`src/rtl/pmu_seq.sv`:
```
// pmu_seq: per-domain idle-driven power sequencer (isolate, power off, wake with ack/timeout).
// Define PMU_RETENTION_EN to add the retention SAVE/RESTORE states and their pulses.
module pmu_seq #(
    parameter int unsigned NUM_DOM     = 4,
    parameter int unsigned IDLE_THRESH = 2,
    parameter int unsigned ISO_SETUP   = 1,
    parameter int unsigned ACK_TIMEOUT = 16
) (
    input  logic               clk,
    input  logic               rst,
    input  logic [NUM_DOM-1:0] i_idle,
    input  logic [NUM_DOM-1:0] i_pwr_ack,
    output logic [NUM_DOM-1:0] o_iso_en,
    output logic [NUM_DOM-1:0] o_pwr_off,
    output logic [NUM_DOM-1:0] o_ret_save,
    output logic [NUM_DOM-1:0] o_ret_restore,
    output logic [NUM_DOM-1:0] o_dom_on,
    output logic [NUM_DOM-1:0] o_pwr_err,
    output logic               o_busy
);
    localparam int unsigned MAX_IS  = (IDLE_THRESH > ISO_SETUP) ? IDLE_THRESH : ISO_SETUP;
    localparam int unsigned MAX_CNT = (MAX_IS > ACK_TIMEOUT) ? MAX_IS : ACK_TIMEOUT;
    localparam int unsigned CW      = $clog2(MAX_CNT + 1);

    localparam logic [CW-1:0] IDLE_LIM = CW'(IDLE_THRESH);
    localparam logic [CW-1:0] ISO_LIM  = CW'(ISO_SETUP);
    localparam logic [CW-1:0] ACK_LIM  = CW'(ACK_TIMEOUT);

`ifdef PMU_RETENTION_EN
    typedef enum logic [2:0] {StOn, StIso, StSave, StOff, StUp, StRestore} state_e;
`else
    typedef enum logic [2:0] {StOn, StIso, StOff, StUp} state_e;
`endif

    logic [NUM_DOM-1:0] w_iso;
    logic [NUM_DOM-1:0] w_off;
    logic [NUM_DOM-1:0] w_on;
    logic [NUM_DOM-1:0] w_err;
    logic [NUM_DOM-1:0] w_save;
    logic [NUM_DOM-1:0] w_restore;

    for (genvar g = 0; g < NUM_DOM; g++) begin : g_dom
        state_e        r_state;
        state_e        w_nxt;
        logic [CW-1:0] r_cnt;
        logic [CW-1:0] w_cnt_d;
        logic [CW-1:0] w_cnt_inc;
        logic          w_err_set;
        logic          r_iso;
        logic          r_off;
        logic          r_on;
        logic          r_err;

        // One shared counter: idle run in ON, setup time in ISO, ack wait in UP.
        assign w_cnt_inc = (r_cnt == {CW{1'b1}}) ? r_cnt : r_cnt + CW'(1);

        always_comb begin
            w_nxt     = r_state;
            w_cnt_d   = r_cnt;
            w_err_set = 1'b0;
            unique case (r_state)
                StOn: begin
                    if (!i_idle[g]) begin
                        w_cnt_d = '0;
                    end else if (w_cnt_inc >= IDLE_LIM) begin
                        w_cnt_d = '0;
                        w_nxt   = StIso;
                    end else begin
                        w_cnt_d = w_cnt_inc;
                    end
                end
                StIso: begin
                    if (w_cnt_inc >= ISO_LIM) begin
                        w_cnt_d = '0;
`ifdef PMU_RETENTION_EN
                        w_nxt   = StSave;
`else
                        w_nxt   = StOff;
`endif
                    end else begin
                        w_cnt_d = w_cnt_inc;
                    end
                end
`ifdef PMU_RETENTION_EN
                StSave: begin
                    w_cnt_d = '0;
                    w_nxt   = StOff;
                end
                StRestore: begin
                    w_cnt_d = '0;
                    w_nxt   = StOn;
                end
`endif
                StOff: begin
                    w_cnt_d = '0;
                    if (!i_idle[g]) begin
                        w_nxt = StUp;
                    end
                end
                StUp: begin
                    if (i_pwr_ack[g]) begin
                        w_cnt_d = '0;
`ifdef PMU_RETENTION_EN
                        w_nxt   = StRestore;
`else
                        w_nxt   = StOn;
`endif
                    end else if (w_cnt_inc >= ACK_LIM) begin
                        w_cnt_d   = '0;
                        w_err_set = 1'b1;
                        w_nxt     = StOff;
                    end else begin
                        w_cnt_d = w_cnt_inc;
                    end
                end
                default: begin
                    w_cnt_d = '0;
                    w_nxt   = StOn;
                end
            endcase
        end

        // Outputs are decoded from the next state so they change on the same edge as the state.
        always_ff @(posedge clk or posedge rst) begin
            if (rst) begin
                r_state <= StOn;
                r_cnt   <= '0;
                r_iso   <= 1'b0;
                r_off   <= 1'b0;
                r_on    <= 1'b1;
                r_err   <= 1'b0;
            end else begin
                r_state <= w_nxt;
                r_cnt   <= w_cnt_d;
                r_iso   <= (w_nxt != StOn);
                r_off   <= (w_nxt == StOff);
                r_on    <= (w_nxt == StOn);
                r_err   <= r_err | w_err_set;
            end
        end

`ifdef PMU_RETENTION_EN
        logic r_save;
        logic r_restore;

        always_ff @(posedge clk or posedge rst) begin
            if (rst) begin
                r_save    <= 1'b0;
                r_restore <= 1'b0;
            end else begin
                r_save    <= (w_nxt == StSave);
                r_restore <= (w_nxt == StRestore);
            end
        end

        assign w_save[g]    = r_save;
        assign w_restore[g] = r_restore;
`else
        assign w_save[g]    = 1'b0;
        assign w_restore[g] = 1'b0;
`endif

        assign w_iso[g] = r_iso;
        assign w_off[g] = r_off;
        assign w_on[g]  = r_on;
        assign w_err[g] = r_err;
    end

    assign o_iso_en      = w_iso;
    assign o_pwr_off     = w_off;
    assign o_dom_on      = w_on;
    assign o_pwr_err     = w_err;
    assign o_ret_save    = w_save;
    assign o_ret_restore = w_restore;
    assign o_busy        = |(~(w_on | w_off));

endmodule
```
`config.mk`:
```
export PLATFORM = asap7
export DESIGN_NAME = pmu_seq
export DESIGN_NICKNAME = d
export VERILOG_FILES = /design/src/rtl/pmu_seq.sv
export SDC_FILE = /design/constraint.sdc
export NUM_CORES = 1
export LEC_CHECK = 0
export BUFFER_PORTS_ARGS = -buffer_cell BUFx2_ASAP7_75t_R
export CAP_MARGIN = 30
export CORE_MARGIN = 1.5
export CORE_UTILIZATION = 40
export CORNER = WC
export DETAILED_ROUTE_END_ITERATION = 12
export PLACE_DENSITY = 0.71
export SYNTH_ARGS = -nofsm -noshare
export SYNTH_HDL_FRONTEND = slang
export SYNTH_SLANG_ARGS = --single-unit
```
`constraint.sdc`:
```
# times in ps, capacitances in fF
create_clock -name clk -period 390 [get_ports clk]
set_clock_uncertainty 10 [all_clocks]
set_input_delay 39 -clock clk [delete_from_list [all_inputs] [get_ports clk]]
set_output_delay 39 -clock clk [all_outputs]
set_load 2 [all_outputs]
```
; Word-level counts from Yosys, hierarchy flattened
; Index checks and enable logic that the tools add are counted.
[op_classes]
muxes = 68
n_eq_ne = 20
n_addsub = 4
reduce_logical = 13
mul = 0
shifts = 0
div = 0
n_bitwise = 6
n_lt_le_gt_ge = 12
[ops]
columns = cell, count
row1 = $mux 5, 24
row2 = $mux 3, 24
row3 = $pmux 5 s3, 4
row4 = $pmux 3 s4, 4
row5 = $eq 3x2->1 const B, 12
row6 = $logic_not 3->1, 8
row7 = $add 5x1->5 const B, 4
row8 = $eq 5x5->1 const B, 4
row9 = $ge 5x1->1 const B, 4
row10 = $ge 5x2->1 const B, 4
row11 = $ge 5x5->1 const B, 4
row12 = $eq 3x1->1 const B, 4
row13 = $mux 1, 12
row14 = $reduce_bool 3->1, 4
row15 = $not 4->4, 1
row16 = $or 1x1->1, 4
row17 = $or 4x4->4, 1
row18 = $reduce_or 4->1, 1
[word_totals]
regBits = 48
mem_count = 0
input_bits = 10
mem_bits_rw = 0
elab_cells = 147
rom_bits = 0
latchBits = 0
output_inout_bits = 25

; Longest topological paths before layout
; Gate-level depths: netlist of run 1.
[depth]
depth_word = 7
ltp_mapped = 4
depth_no_buf = 3

; Worst setup path after synthesis of run 1
; OpenSTA, ideal clock, no wires.
[synth_timing]
kind = reg-to-reg
startpoint = reg g_dom[2].r_cnt[0]
endpoint = reg g_dom[2].r_err
setup_time_ps = 37.6
path_buffers = 0
setup_slack_ps = 53.2
t_arrival_ps = 289.3
path_stages_with_launch = 4
cell_sequence = DFFASRHQNx1 OR4x2 OR4x2 NAND2x2
[synth_between]
elab_chain_cells = 7
[synth_lines]
columns = element, line
row1 = "start, declared", 45  ; logic [CW-1:0] r_cnt;
row2 = "start signal, assigned", 134  ; r_cnt <= w_cnt_d;
row3 = $add 5x1->5 or $eq 5x5->1 (tied branches), 55  ; assign w_cnt_inc = (r_cnt == {CW{1'b1}}) ? r_cnt : r_cnt + CW'(1);
row4 = $mux 5 *, 55
row5 = $ge 5x5->1 *, 108  ; end else if (w_cnt_inc >= ACK_LIM) begin
row6 = $mux 1 *, 108
row7 = $mux 1 *, 101  ; if (i_pwr_ack[g]) begin
row8 = $mux 1 *, 61  ; unique case (r_state)
row9 = $or 1x1->1 *, 138  ; r_err <= r_err | w_err_set;
row10 = "end signal, assigned", 138
row11 = "end, declared", 52  ; logic r_err;
; Mark *: on every way between the ends. The rest lies on a longest branch, timed or not.

; Worst setup path after layout of run 1
[layout_timing]
startpoint = reg g_dom[2].r_on
endpoint = out o_busy
[layout_between]
elab_chain_cells = 3
[layout_lines]
columns = element, line
row1 = "start, declared", 51  ; logic r_on;
row2 = "start signal, assigned", 137  ; r_on <= (w_nxt == StOn);
row3 = $or 4x4->4, 175  ; assign o_busy = |(~(w_on | w_off));
row4 = $not 4->4, 175
row5 = $reduce_or 4->1, 175
row6 = "end, declared", 19  ; output logic o_busy
; Every way passes these cells.

==> results.cfg, run 1 <==
[worst_setup_path]
worstPathCellList = AO22x1 > AO221x1 > BUFx2
crit_arrival_ps = 316
worstSetupPathType = register to output pin
slowest_stage = DFFASRHQNx1
crit_family = flip-flops
cp-startpoint = g_dom[2].r_on$_DFF_PP1_
worst-path-buf-inv = 1
timing.rr.start = g_dom[1].r_cnt[0]$_DFF_PP0_
crit_cells = 3
startpoint_type = register
cp_max_fo = 2
required_ps = 341
critPathMaxStageDelay_ps = 104
crit_path_end = o_busy
r2r_cells = 3
r2r_setup_slack_ps = 54
crit_path_end_kind = output pin
reg2reg_to = g_dom[1].r_err$_DFF_PP0_

[layout]
areaGrowthSynthToFinish_pct = 19.2
fillCellCount = 380
multi_input_area_um2 = 11.2
nets = 279
drive_gt1_frac = 0.311
n_antenna_cell = 0
stdcell_area_um2 = 35.3
register_area_um2 = 15.2

[global_route]
grt_max_degree = 29
grt_pass1_wl_um = 776
grt_pass1_vias = 1750
grt_overflow_total = 0
grtUsageTotal = 0.0436

[timing]
rsz0062_at_grt = false
hold_viol_final = 0
worst_pin_slew_ps = 193
period_share = 0.935
tns_ps = 0
fmax_mhz = 2740
finalSetupViolations = 0
fin_crit_ps = 365
slew_headroom = 0.398
finalMaxSlewViolations = 0

[routing]
first_iter_violations = 43
drt_drc_violations_left = 0
routed-wl-m3_um = 224
drtAntennaViolNets = 0
wire_per_inst_um = 1.42
wl_um = 471
num_vias = 1915
wl_m2_um = 177
route.m4.wl_um = 51
drt-pass1-iter-count = 2
post_drt_via_cell_ratio = 5.77

[logic_synthesis]
synth_top_area_share = 0.512
syn_area_um2 = 29.6
synth_commonest_cells = DFFASRHQNx1, BUFx2, INVx1
yosysMostFrequentCell = DFFASRHQNx1
synthAdderAreaFrac = 0
async_flop_share = 1.00
syn_avg_cell_area_um2 = 0.147
synth-main-ff-cell = DFFASRHQNx1
synth-simple-area-share = 0.208
syn-instance-count = 201
ys_seq_area_frac = 0.512
ys_seq_elements = 40
synth_warnings = 1
synth_comb_area_leader = simple AND/OR/NAND/NOR gates
synth_top_cell_by_area = DFFASRHQNx1
synth_compound_gate_area_share = 0.149
yosysUniqueCellTypes = 26
synth_area_leaders = DFFASRHQNx1, BUFx2, INVx1
synth-xor-area-share = 0.0217

[clock_network]
numCtsBuffers = 5
clk_latency_ps = 80
tritoncts = built
root_buffer = BUFx2
clk_path_buf_depth = 2
h-tree-depth = 2
clock-sinks = 40
cts_setup_buffers = 0
cts_hold_buf = 9
path_clk_slew_ps = 59
ctsResizeCount = 0

[placement]
place_congestion = 0.524
dp_hpwl_um = 364
dpl_cell_area_um2 = 33.7
port_buffers = 26

[power]
p_total_w = 0.000340
vdd_drop_max_mv = 2.10
power.leakage_nw = 305
power_density_nw_per_um2 = 9650

[die]
die_height_um = 11.6
initial_core_util = 0.412
die_w_um = 11.6
ios = 35
core.rowCount = 31
core_um2 = 71.9
die_area_um2 = 135

[flow_run]
drv_cap = 0

[hold_path]
hp-class = input pin to register

[outcome]
outcome = completed
## sequential cells by signal (all words and copies together) (netlist names)
register       cells
g_dom.r_cnt       16
g_dom.r_err        4
g_dom.r_iso        4
g_dom.r_off        4
g_dom.r_on         4
g_dom.r_state      8
## routing by layer
layer  up-vias  share of wire  global-route usage
M7           -              0                   0
M4          22           0.11              0.0188
M1         740              -                   -
M5           0          0.038              0.0155
M2        1053           0.38              0.0937
M6           0              0                   0
M3         100           0.48              0.0860
## cell type report
cell class | count | area share
sequential | 40 | 0.430
timing repair buffer | 43 | 0.0901
tie | 48 | 0.0595
clock inverter | 1 | 0.00248
multi-input combinational | 106 | 0.318
inverter | 25 | 0.0314
tap | 62 | 0.0512
clock buffer | 7 | 0.0174
## how the worst min path moves through the flow
| stage | startpoint | end | slack (ps) | cells after the start |
|---|---|---|---|---|
| after detailed placement | i_pwr_ack[2] | g_dom[2].r_iso$_DFF_PP0_ | 64 | 2 |
| final | i_pwr_ack[1] | g_dom[1].r_err$_DFF_PP0_ | 6 | 4 |
| after floorplan | i_pwr_ack[2] | g_dom[2].r_iso$_DFF_PP0_ | 59 | 2 |
| after CTS | i_idle[3] | g_dom[3].r_cnt[0]$_DFF_PP0_ | 0.5 | 3 |
| after global routing | i_idle[1] | g_dom[1].r_cnt[0]$_DFF_PP0_ | 0.04 | 3 |
| after global placement | i_pwr_ack[0] | g_dom[0].r_iso$_DFF_PP0_ | 62 | 2 |
## worst register-to-register path: cells and delay by family, from the launching register on
family,cells,stage delay (ps)
AND/OR/NAND/NOR,3,170
flip-flops,1,131
## logic make-up (layout without fill, tap and decap cells)
logic type / count (synthesis) / in the layout
xor+xnor: 4 / 4
flops: 40 / 40
other cells: 2 / 48
buf+inv: 53 / 76
simple gates: 64 / 64
compound gates: 38 / 38
## layout by cell type (no fill, tap or decap), types with 5 or more instances in the layout
master | Yosys | layout
NOR2x1 | 12 | 12
NAND2x1 | 7 | 7
AO22x1 | 5 | 5
AND2x2 | 12 | 12
OA21x2 | 8 | 8
INVx1 | 25 | 24
BUFx2 | 28 | 48
AO32x1 | 8 | 8
TIEHIx1 | 1 | 40
DFFASRHQNx1 | 40 | 40
OR4x1 | 6 | 6
TIELOx1 | 1 | 8
AND3x1 | 8 | 8
## where the power goes
group           total, W  switching, W  internal (W)
logic           0.000142     0.0000690     0.0000731
clock network  0.0000502     0.0000302     0.0000200
registers       0.000148     0.0000280      0.000120
total           0.000340      0.000127      0.000213
## metrics by stage
step | instances | hold WS (ps) | utilization | setup WS, ps
final | 332 | 5.85 | 0.491 | 25.4
after global routing | 332 | 0.0438 | 0.491 | 5.99
after CTS | 329 | 0.452 | 0.488 | 21.8
after detailed placement | 312 | 63.7 | 0.469 | 55.7
after global placement | 312 | 62.4 | 0.469 | 59.6
after floorplan | 247 | 59.0 | - | 53.2
No activity file was read; power rests on OpenSTA's default activity.
==> run 2: changes to the inputs <==
--- a/config.mk
+++ b/config.mk
@@ -11,7 +11,9 @@
 export CORE_UTILIZATION = 40
 export CORNER = WC
 export DETAILED_ROUTE_END_ITERATION = 12
+export HOLD_SLACK_MARGIN = 10.0
 export PLACE_DENSITY = 0.71
+export SETUP_SLACK_MARGIN = 10.0
 export SYNTH_ARGS = -nofsm -noshare
 export SYNTH_HDL_FRONTEND = slang
 export SYNTH_SLANG_ARGS = --single-unit
==> results.cfg, run 2 (same netlist as run 1, synthesis figures left out) <==
[timing]
hold_viol_final = 0
rsz0062_at_grt = false
finalMaxSlewViolations = 0
worst_pin_slew_ps = 192
fmax_mhz = 2770
slew_headroom = 0.399
tns_ps = 0
finalSetupViolations = 0
fin_crit_ps = 361
period_share = 0.926

[routing]
drt-pass1-iter-count = 2
wire_per_inst_um = 1.39
route.m4.wl_um = 49
wl_m2_um = 181
post_drt_via_cell_ratio = 5.69
routed-wl-m3_um = 225
drtAntennaViolNets = 0
num_vias = 1939
first_iter_violations = 35
drt_drc_violations_left = 0
wl_um = 475

[clock_network]
clock-sinks = 40
h-tree-depth = 2
numCtsBuffers = 5
path_clk_slew_ps = 59
root_buffer = BUFx2
clk_latency_ps = 80
ctsResizeCount = 0
clk_path_buf_depth = 2
tritoncts = built

[worst_setup_path]
cp-startpoint = g_dom[3].r_on$_DFF_PP1_
cp_max_fo = 2
timing.rr.start = g_dom[2].r_cnt[2]$_DFF_PP0_
reg2reg_to = g_dom[2].r_err$_DFF_PP0_
required_ps = 341
startpoint_type = register
crit_arrival_ps = 312
crit_path_end = o_busy
r2r_setup_slack_ps = 54
r2r_cells = 3
worstSetupPathType = register to output pin
crit_path_end_kind = output pin

[global_route]
grtUsageTotal = 0.0441
grt-busiest-layer = M2
grt_pass1_wl_um = 789
grt_max_degree = 29
use_m4 = 0.0182
grt_pass1_vias = 1811
gr-usage-m2 = 0.0937
grt_overflow_total = 0
grtUsagem3 = 0.0887

[outcome]
outcome = completed

[power]
seq_power_share = 0.429
power.internal_w = 0.000216
power.leakage_nw = 313
swShare = 0.371
power_switching_w = 0.000128
clkPwrFrac = 0.146
comb_power_share = 0.426
power_density_nw_per_um2 = 9580
vdd_drop_max_mv = 2.10

[hold_path]
worstHoldStart = i_pwr_ack[1]
hp-class = input pin to register

[layout]
layout_common_cells = BUFx2, DFFASRHQNx1, TIEHIx1
n_antenna_cell = 0
register_area_um2 = 15.2
final_common_cell = BUFx2
nets = 288
areaGrowthSynthToFinish_pct = 21.4
largest_reg_flops = 16
fillCellCount = 387
stdcell_area_um2 = 35.9
drive_gt1_frac = 0.333
reg_top3 = g_dom.r_cnt x16, g_dom.r_state x8
multi_input_area_um2 = 11.2
regMostFlops = g_dom.r_cnt

[die]
core.rowCount = 31
die_area_um2 = 135
core_um2 = 71.9
die_w_um = 11.6
initial_core_util = 0.412
ios = 35
die_height_um = 11.6

[placement]
dp_hpwl_um = 364
place_congestion = 0.524
dpl_cell_area_um2 = 33.7
port_buffers = 26

[flow_run]
drv_cap = 0
==> run 2: cell count changes in the layout (fill, tap and decap cells not counted) <==
| cell | change |
|---|---|
| BUFx2 | +9 |
==> run 2: cell type report <==
class / instances / area share
flip-flops and latches: 40 / 0.422
multi-input cells: 106 / 0.312
repair buffers: 52 / 0.107
tie cells: 48 / 0.0584
well taps: 62 / 0.0503
inverters: 25 / 0.0308
clock buffers: 7 / 0.0170
clock inverters: 1 / 0.00243
==> run 2: critical path, stage by stage, from the launching register on <==
cell	delay, ps
DFFASRHQNx1	103
AO22x1	50
AO221x1	47
BUFx2	34
==> run 2: power groups by stage <==
stage          Clock [W]  Sequential (W)  Combinational, W
4_1_cts        0.0000516        0.000148          0.000144
5_1_grt        0.0000544        0.000150          0.000155
6_report       0.0000502        0.000148          0.000146
2_1_floorplan          0        0.000151          0.000122
3_3_place_gp           0        0.000150          0.000140
3_5_place_dp           0        0.000151          0.000142
==> run 2: metal layers <==
layer  up-vias  part of all wire
M5           0             0.038
M2        1053              0.38
M6           0                 0
M7           -                 0
M1         758                 -
M4          20              0.10
M3         108              0.47
==> run 2: worst min-delay path by stage <==
stage / depth (start not counted) / to / slack (ps)
CTS: 3 / g_dom[1].r_err$_DFF_PP0_ / 13
detailed placement: 2 / g_dom[2].r_iso$_DFF_PP0_ / 64
floorplan: 2 / g_dom[2].r_iso$_DFF_PP0_ / 59
global placement: 2 / g_dom[0].r_iso$_DFF_PP0_ / 62
finish: 5 / g_dom[1].r_err$_DFF_PP0_ / 28
global route: 4 / g_dom[3].r_cnt[0]$_DFF_PP0_ / 22
==> run 2: metrics by stage <==
stage	cells	total power (W)	hold slack [ps]	setup WS [ps]	util
after floorplan	247	0.000272	59.0	53.2	-
after global placement	312	0.000290	62.4	59.6	0.469
after detailed placement	312	0.000293	63.7	55.7	0.469
after CTS	337	0.000344	13.0	21.8	0.496
after global routing	341	0.000360	21.9	9.89	0.500
final	341	0.000344	28.2	29.0	0.500
==> run 2: repair_timing <==
action	4_1_cts	5_1_grt
endpoints found under the hold margin	48	3
hold buffers	17	1
setup endpoints to repair	0	1
setup buffers	0	3
==> run 3: changes to the inputs <==
==> constraint.sdc (replaced) <==
# times in ps, capacitances in fF
create_clock -name clk -period 351 [get_ports clk]
set_clock_uncertainty 10 [all_clocks]
set_input_delay 35.1 -clock clk [delete_from_list [all_inputs] [get_ports clk]]
set_output_delay 35.1 -clock clk [all_outputs]
set_load 2 [all_outputs]
==> results.cfg, run 3 (same netlist as run 1, synthesis figures left out) <==
[routing]
routed-wl-m3_um = 226
first_iter_violations = 38
top_layer = M5
num_vias = 2028
post_drt_via_cell_ratio = 5.71
wl_um = 479
wl_m2_um = 186
drtAntennaViolNets = 0
drt-pass1-iter-count = 4
wire_per_inst_um = 1.35
drt_drc_violations_left = 0
route.m4.wl_um = 45

[placement]
place_congestion = 0.517
dpl_cell_area_um2 = 34.3
dp_hpwl_um = 363
port_buffers = 26
dp_worst_setup_slack_ps = 27.9

[timing]
finalSetupViolations = 1
rsz0062_at_grt = true
fin_ws_ps = -4.58
fin_crit_ps = 356
period_share = 1.01
fmax_mhz = 2810
worst_pin_slew_ps = 158
hold_viol_final = 0
slew_headroom = 0.506
finalMaxSlewViolations = 0

[worst_setup_path]
cp_max_fo = 2
critPathMaxStageDelay_ps = 105
worstPathCellList = AO22x2 > AO221x1 > BUFx3
crit_arrival_ps = 310
worstSetupPathType = register to output pin
crit_path_end_kind = output pin
required_ps = 306
startpoint_type = register
slowest_stage = DFFASRHQNx1

[layout]
layout_common_cells = BUFx2, DFFASRHQNx1, TIEHIx1
largest_reg_flops = 16
stdcell_area_um2 = 37.0
n_antenna_cell = 0
reg_top3 = g_dom.r_cnt x16, g_dom.r_state x8
areaGrowthSynthToFinish_pct = 25.1
drive_gt1_frac = 0.369
nets = 302
regMostFlops = g_dom.r_cnt
final_common_cell = BUFx2

[clock_network]
tritoncts = built
clk_path_buf_depth = 2
clock-sinks = 40
path_clk_slew_ps = 56
numCtsBuffers = 5
clk_latency_ps = 81
h-tree-depth = 2
root_buffer = BUFx2

[die]
die_area_um2 = 135
die_w_um = 11.6
core.rowCount = 31
ios = 35
initial_core_util = 0.412
die_height_um = 11.6
core_um2 = 71.9

[global_route]
grt_max_degree = 23
grt_pass1_wl_um = 805
grtUsageTotal = 0.0447
grt_overflow_total = 0
grt_pass1_vias = 1832

[power]
power_density_nw_per_um2 = 10700
power.leakage_nw = 333
p_total_w = 0.000396
vdd_drop_max_mv = 2.32

[flow_run]
drv_cap = 0

[outcome]
violations = setup timing
outcome = finished, violations left

[hold_path]
hp-class = input pin to async pin
run 3: changes by cell type in the layout (fill, tap and decap cells not counted):
cell,delta
BUFx3,+1
BUFx8,-1
BUFx2,+13
BUFx5,-1
INVx3,+1
BUFx6f,+1
INVx4,-1
BUFx10,+1
AO22x1,-1
AO22x2,+1
run 3: metal layers:
metal / track usage / vias up
M7: 0 / -
M6: 0 / 0
M5: 0.0170 / 0
M4: 0.0173 / 19
M3: 0.0876 / 111
M2: 0.0975 / 1112
M1: - / 786
run 3: layout make-up:
| cell class | instances | area (um2) |
|---|---|---|
| clock inverter | 1 | 0.0729 |
| tap | 62 | 1.81 |
| tie | 48 | 2.10 |
| fill | 392 | 34.8 |
| multi-input combinational | 106 | 11.2 |
| inverter | 25 | 1.11 |
| sequential | 40 | 15.2 |
| clock buffer | 7 | 0.642 |
| timing repair buffer | 66 | 4.90 |
run 3: worst paths after layout:
kind | start | end | slack (ps) | depth (start not counted)
hold / removal | rst | g_dom[3].r_iso$_DFF_PP0_ | 22 | 4
setup / recovery | g_dom[2].r_off$_DFF_PP0_ | o_busy | -5 | 3
max in group asynchronous | rst | g_dom[0].r_state[0]$_DFF_PP0_ | 187 | 5
setup reg to reg | g_dom[2].r_cnt[3]$_DFF_PP0_ | g_dom[2].r_err$_DFF_PP0_ | 26 | 3
min in group clk | i_idle[1] | g_dom[1].r_cnt[0]$_DFF_PP0_ | 23 | 4
hold reg to reg | g_dom[1].r_err$_DFF_PP0_ | g_dom[1].r_err$_DFF_PP0_ | 68 | 1
run 3: what timing repair did:
action | CTS | global route
setup buffers | 3 | 3
setup endpoints to repair | 1 | 1
gates resized for setup | 1 | 1
pin swaps | 1 | 0
hold buffers | 21 | 0
endpoints found under the hold margin | 54 | 0
run 3: where the power goes:
group          internal, W  leakage (nW)  total [W]  switching (W)
combinational    0.0000943           230   0.000177      0.0000827
clock            0.0000239          11.0  0.0000575      0.0000337
sequential        0.000133          91.9   0.000161      0.0000283
total             0.000251           333   0.000396       0.000145
run 3: through the flow:
step,instances,hold WS (ps),TNS (ps),utilization
final,355,22.4,-4.58,0.515
after global routing,355,15.1,-24.7,0.515
after CTS,352,19.1,-8.98,0.512
after detailed placement,320,59.4,0,0.478
after global placement,320,58.4,0,0.478
after floorplan,247,55.1,0,-
run 3: worst max-delay path: cells and delay by family (launching register included):
family                 cells  cell delay, ps
AOI/OAI and AO/OA          2              94
DFF                        1             105
buffers and inverters      1              31
